==> src/rtl/booth_div_if.sv <==
// Operand/result bundle for the sequential signed divider.
// start is a one-cycle request honoured only while busy is low; done is a one-cycle pulse from which results are valid.
interface booth_div_if #(
    parameter int WIDTH = 6
);
    logic             start;
    logic [WIDTH-1:0] dividend;
    logic [WIDTH-1:0] divisor;
    logic             busy;
    logic             done;
    logic [WIDTH-1:0] quotient;
    logic [WIDTH-1:0] remainder;
    logic             div_by_zero;
    logic [1:0]       dbg_state;

    modport master (
        output start, dividend, divisor,
        input  busy, done, quotient, remainder, div_by_zero, dbg_state
    );

    modport slave (
        input  start, dividend, divisor,
        output busy, done, quotient, remainder, div_by_zero, dbg_state
    );
endinterface

==> src/rtl/booth_div.sv <==
// Sequential signed divider: restoring division on operand magnitudes, one quotient
// bit per clock, followed by a sign-fixup cycle that registers the results.
module booth_div #(
    parameter int WIDTH = 6
) (
    input logic       clk,
    input logic       rst_n,
    booth_div_if.slave bus
);
    localparam int            CW   = $clog2(WIDTH + 1);
    localparam logic [CW-1:0] LAST = CW'(WIDTH - 1);

    typedef enum logic [1:0] {
        IDLE = 2'd0,
        CALC = 2'd1,
        FIX  = 2'd2
    } state_t;

    state_t           state, state_nx;
    logic [CW-1:0]    cnt;
    logic             neg_q, neg_r, dvs_zero;
    logic [WIDTH-1:0] dvd_mag, dvs_mag, dvd_raw;
    logic [WIDTH:0]   prem;
    logic             done_q, dbz_q;
    logic [WIDTH-1:0] quo_q, rem_q;

    logic [WIDTH-1:0] dvd_abs, dvs_abs;
    logic [WIDTH:0]   shifted;
    logic [WIDTH+1:0] trial;

    // |-2^(WIDTH-1)| wraps to 2^(WIDTH-1), which is exact when read as unsigned.
    assign dvd_abs = bus.dividend[WIDTH-1] ? -bus.dividend : bus.dividend;
    assign dvs_abs = bus.divisor[WIDTH-1]  ? -bus.divisor  : bus.divisor;
    assign shifted = {prem[WIDTH-1:0], dvd_mag[WIDTH-1]};
    assign trial   = {1'b0, shifted} - {2'b00, dvs_mag};

    always_ff @(posedge clk) begin
        if (!rst_n) state <= IDLE;
        else        state <= state_nx;
    end

    always_comb begin
        state_nx = state;
        case (state)
            IDLE:    if (bus.start) state_nx = CALC;
            CALC:    if (cnt == LAST) state_nx = FIX;
            FIX:     state_nx = IDLE;
            default: state_nx = IDLE;
        endcase
    end

    always_ff @(posedge clk) begin
        if (!rst_n) begin
            cnt      <= '0;
            neg_q    <= 1'b0;
            neg_r    <= 1'b0;
            dvs_zero <= 1'b0;
            dvd_mag  <= '0;
            dvs_mag  <= '0;
            dvd_raw  <= '0;
            prem     <= '0;
            done_q   <= 1'b0;
            dbz_q    <= 1'b0;
            quo_q    <= '0;
            rem_q    <= '0;
        end else begin
            done_q <= 1'b0;
            case (state)
                IDLE: begin
                    if (bus.start) begin
                        neg_q    <= bus.dividend[WIDTH-1] ^ bus.divisor[WIDTH-1];
                        neg_r    <= bus.dividend[WIDTH-1];
                        dvs_zero <= (bus.divisor == '0);
                        dvd_mag  <= dvd_abs;
                        dvs_mag  <= dvs_abs;
                        dvd_raw  <= bus.dividend;
                        prem     <= '0;
                        cnt      <= '0;
                    end
                end
                CALC: begin
                    cnt <= cnt + 1'b1;
                    // The dividend register doubles as the quotient shift register.
                    if (!trial[WIDTH+1]) begin
                        prem    <= trial[WIDTH:0];
                        dvd_mag <= {dvd_mag[WIDTH-2:0], 1'b1};
                    end else begin
                        prem    <= shifted;
                        dvd_mag <= {dvd_mag[WIDTH-2:0], 1'b0};
                    end
                end
                FIX: begin
                    done_q <= 1'b1;
                    dbz_q  <= dvs_zero;
                    if (dvs_zero) begin
                        quo_q <= '1;
                        rem_q <= dvd_raw;
                    end else begin
                        quo_q <= neg_q ? -dvd_mag : dvd_mag;
                        rem_q <= neg_r ? -prem[WIDTH-1:0] : prem[WIDTH-1:0];
                    end
                end
                default: ;
            endcase
        end
    end

    assign bus.busy        = (state != IDLE);
    assign bus.done        = done_q;
    assign bus.quotient    = quo_q;
    assign bus.remainder   = rem_q;
    assign bus.div_by_zero = dbz_q;
    assign bus.dbg_state   = state;
endmodule

==> src/flat_wrapper.sv <==
// flat-port wrapper written by rule: the top's interface ports become plain ports
module booth_div_flat 
#(
    parameter int WIDTH = 6
)
  (clk, rst_n, bus_start, bus_dividend, bus_divisor, bus_busy, bus_done, bus_quotient, bus_remainder, bus_div_by_zero, bus_dbg_state);
  booth_div_if #(.WIDTH(WIDTH)) bus_i ();
  input logic clk;
  input logic rst_n;
  input wire logic [$bits(bus_i.start)-1:0] bus_start;
  input wire logic [$bits(bus_i.dividend)-1:0] bus_dividend;
  input wire logic [$bits(bus_i.divisor)-1:0] bus_divisor;
  output wire logic [$bits(bus_i.busy)-1:0] bus_busy;
  output wire logic [$bits(bus_i.done)-1:0] bus_done;
  output wire logic [$bits(bus_i.quotient)-1:0] bus_quotient;
  output wire logic [$bits(bus_i.remainder)-1:0] bus_remainder;
  output wire logic [$bits(bus_i.div_by_zero)-1:0] bus_div_by_zero;
  output wire logic [$bits(bus_i.dbg_state)-1:0] bus_dbg_state;
  assign bus_i.start = bus_start;
  assign bus_i.dividend = bus_dividend;
  assign bus_i.divisor = bus_divisor;
  assign bus_busy = bus_i.busy;
  assign bus_done = bus_i.done;
  assign bus_quotient = bus_i.quotient;
  assign bus_remainder = bus_i.remainder;
  assign bus_div_by_zero = bus_i.div_by_zero;
  assign bus_dbg_state = bus_i.dbg_state;
  booth_div #(.WIDTH(WIDTH)) u_core (.clk(clk), .rst_n(rst_n), .bus(bus_i));
endmodule
==> config.mk <==
export PLATFORM = asap7
export DESIGN_NAME = booth_div_flat
export DESIGN_NICKNAME = d
export VERILOG_FILES = /design/src/rtl/booth_div_if.sv /design/src/rtl/booth_div.sv /design/src/flat_wrapper.sv
export SDC_FILE = /design/constraint.sdc
export NUM_CORES = 1
export LEC_CHECK = 0
export ABC_AREA = 1
export BUFFER_PORTS_ARGS = -buffer_cell BUFx2_ASAP7_75t_R
export CAP_MARGIN = 30
export CELL_PAD_IN_SITES_DETAIL_PLACEMENT = 0
export CELL_PAD_IN_SITES_GLOBAL_PLACEMENT = 1
export CORE_ASPECT_RATIO = 0.5
export CORE_UTILIZATION = 46
export CORNER = BC
export CTS_CLUSTER_DIAMETER = 40
export DETAILED_ROUTE_END_ITERATION = 10
export PLACE_DENSITY = 0.81
export SLEW_MARGIN = 0
export SYNTH_ARGS = -nofsm -noshare
export SYNTH_HDL_FRONTEND = slang
export SYNTH_SLANG_ARGS = --single-unit
export TNS_END_PERCENT = 100
==> constraint.sdc <==
# times in ps, capacitances in fF
create_clock -name clk -period 190 [get_ports clk]
set_input_delay 28.5 -clock clk [delete_from_list [all_inputs] [get_ports clk]]
set_output_delay 28.5 -clock clk [all_outputs]
set_load 1 [all_outputs]
==> out/metrics.yaml <==
clocking:
  clkTransAtPathRegs_ps: 19
  clock_sinks: 45
  cts_tree: "built"
  cts_hold_buffers: 0
  h-tree-depth: 2
  cts_resized: 0
  cts_buffers: 5
  root_buffer: "BUFx4"
  clk_latency_ps: 43
  max-clock-path-buffers: 2
timing:
  finalSetupViolCount: 0
  relSlewSlack_pct: 84.97
  fin_crit_sh_pct: 93.66
  slew_violations: 0
  worst_slew_pin_slew_ps: 48.10
  period_minus_slack_ps: 177.9
  hold_slack_ps: 5.005
  tns_ps: 0
  rsz0062_at_grt: "no"
  fmax_mhz: 5620
  fin_skew_ps: 2.000
  hold_viol: 0
critical_path:
  required_ps: 226
  arrival_ps: 214
  path_class: "register to register"
  end_kind: "register"
  cp_max_fo: 2
  start_kind: "register"
detailed_routing:
  via_per_inst: 6.477
  drt-total-wl_um: 739
  first_pass_iters: 4
  drt_iter0_markers: 45
  vias: 2759
  wl_per_cell_um: 1.735
  ant_nets: 0
  drc: 0
yosys:
  synth_area_leaders: "DFFHQNx1 (33%), OA21x2 (7.8%), AO21x1 (7.5%), XOR2x2 (6.5%), INVx1 (6.1%)"
  synth_top_cells_by_count: "INVx1 (55), DFFHQNx1 (45), AO21x1 (34)"
  ys.flop_type: "DFFHQNx1"
  yosysTopAreaCell: "DFFHQNx1"
  syn_nets: 346
  ys_ff_latch: 45
  ys_seq_area_share_pct: 33.27
  post-synth-top-count-cell: "INVx1"
  syn_area_um2: 39.44
  synth.avg_cell_area_um2: 0.1195
  synthesis.instances: 330
  synth_cell_types: 31
  async_reset_ff_share_pct: 0
  yosysWarningCount: 1
  netlist.area_leader.share_pct: 33.27
status:
  status: "completed"
layout:
  final_nets: 395
  antenna_cells: 0
  nFillCells: 491
  regArea_um2: 13.12
  final_cells: 426
  multi_input_area_um2: 22.53
  syn2layout_area_growth_pct: 13.53
  drive_gt1_share_pct: 38.68
placed_design:
  place.gp.congestion: 0.5440
  portBuffers: 31
  place_hpwl_um: 596.2
  dp.cells: 416
die:
  die_h_um: 8.547
  start_util_pct: 48.60
  io_pins: 32
  die_x_um: 15.09
  core_um2: 81.15
  rows: 23
  dieArea_um2: 129.0
pwr:
  p_leak_uw: 0.02980
  p_per_area_mw_per_mm2: 24530
  peakVddDrop_uv: 9943
global_routing:
  grt_use_total_pct: 7.464
  grt_pass1_wl_um: 1191
  overflow: 0
  grt_pass1_vias: 2623
  grt_max_degree: 19
run:
  cap_violations: 0
min_path:
  hold_class: "primary input to register"
==> state kept, by name (all words and copies together) (netlist names) <==
register and count:
u_core.prem 6, u_core.bus.done 1, u_core.bus.remainder 6, u_core.bus.quotient 6, u_core.dvs_zero 1, u_core.cnt 3, u_core.neg_q 1, u_core.bus.dbg_state 2
u_core.dvd_raw 6, u_core.dvs_mag 6, u_core.bus.div_by_zero 1, u_core.dvd_mag 6
==> routing by layer <==
layer / GRT usage, % / vias up / wire length, um
M5: 2.222 / 0 / 21
M1: - / 1159 / -
M2: 17.62 / 1455 / 313
M3: 14.16 / 124 / 337
M6: 0 / 0 / 0
M7: 0 / - / 0
M4: 2.352 / 21 / 66
==> what timing repair did <==
action / 4_1_cts / 5_1_grt
hold endpoints to repair: 0 / 0
setup endpoints to repair: 0 / 1
setup buffers: 0 / 1
==> cell families (layout without fill, tap and decap cells) <==
logic type / Yosys count / in the layout / synth area share, %
buffers and inverters: 74 / 123 / 9.908
XOR/XNOR: 20 / 20 / 8.207
adder cells (fa/ha/maj): 1 / 1 / 0.5176
AND/OR/NAND/NOR: 80 / 80 / 18.30
AO/OA/AOI/OAI: 110 / 111 / 29.80
flip-flops: 45 / 45 / 33.27
==> where the power goes <==
group | switching, uW | internal [uW] | leakage, uW
sequential | 31.0 | 398 | 0.00733
clock | 119 | 85.6 | 0.000560
combinational | 236 | 228 | 0.0219
==> critical path, stage by stage, from the launching register on <==
cell	delay (ps)
DFFHQNx1	41
INVx1	12
NOR2x1	12
INVx1	11
FAx1	17
INVx1	15
NAND2x1	14
AOI21x1	9
XNOR2x2	22
OAI21x1	8
OAI21x1	10
==> cell type report <==
cell class	instances	share of cell area (%)
sequential	45	29.31
tap	46	2.996
timing repair buffer	52	9.150
clock inverter	1	0.1628
inverter	63	6.513
clock buffer	7	1.563
multi-input combinational	212	50.31
==> through the flow <==
step / power (uW) / setup slack, ps / instance area [um2] / utilization (%)
floorplan: 829.0 / 7.519 / 39.44 / -
detailed placement: 888.3 / 5.510 / 43.80 / 53.97
finish: 1098 / 12.05 / 44.78 / 55.17
CTS: 1084 / 3.994 / 44.57 / 54.92
global placement: 882.2 / 9.106 / 43.80 / 53.97
global route: 1133 / 1.803 / 44.78 / 55.17
==> final timing paths <==
kind / startpoint / to / slack (ps) / cells after the start
max: u_core.dvd_mag[5] / u_core.prem[4] / 12 / 10
min: bus_dividend[2] / u_core.dvd_raw[2] / 5 / 3
max reg2reg: u_core.dvd_mag[5] / u_core.prem[4] / 12 / 10
min reg2reg: u_core.bus.quotient[4] / u_core.bus.quotient[4] / 44 / 1
==> cells in the final DEF, fill, tap and decap left out, types with 12 or more instances in the layout <==
master    Yosys  final
AOI21x1      13     14
XOR2x2       16     16
OA211x2      12     12
AO21x1       34     34
BUFx2         8     32
NOR2x1       26     26
NAND2x1      19     19
AND3x1       12     12
DFFHQNx1     45     45
INVx1        55     55
BUFx3         0     21
OAI21x1      13     13
OA21x2       30     30
AND2x2       15     15
Power figures use the tool's default switching activity.
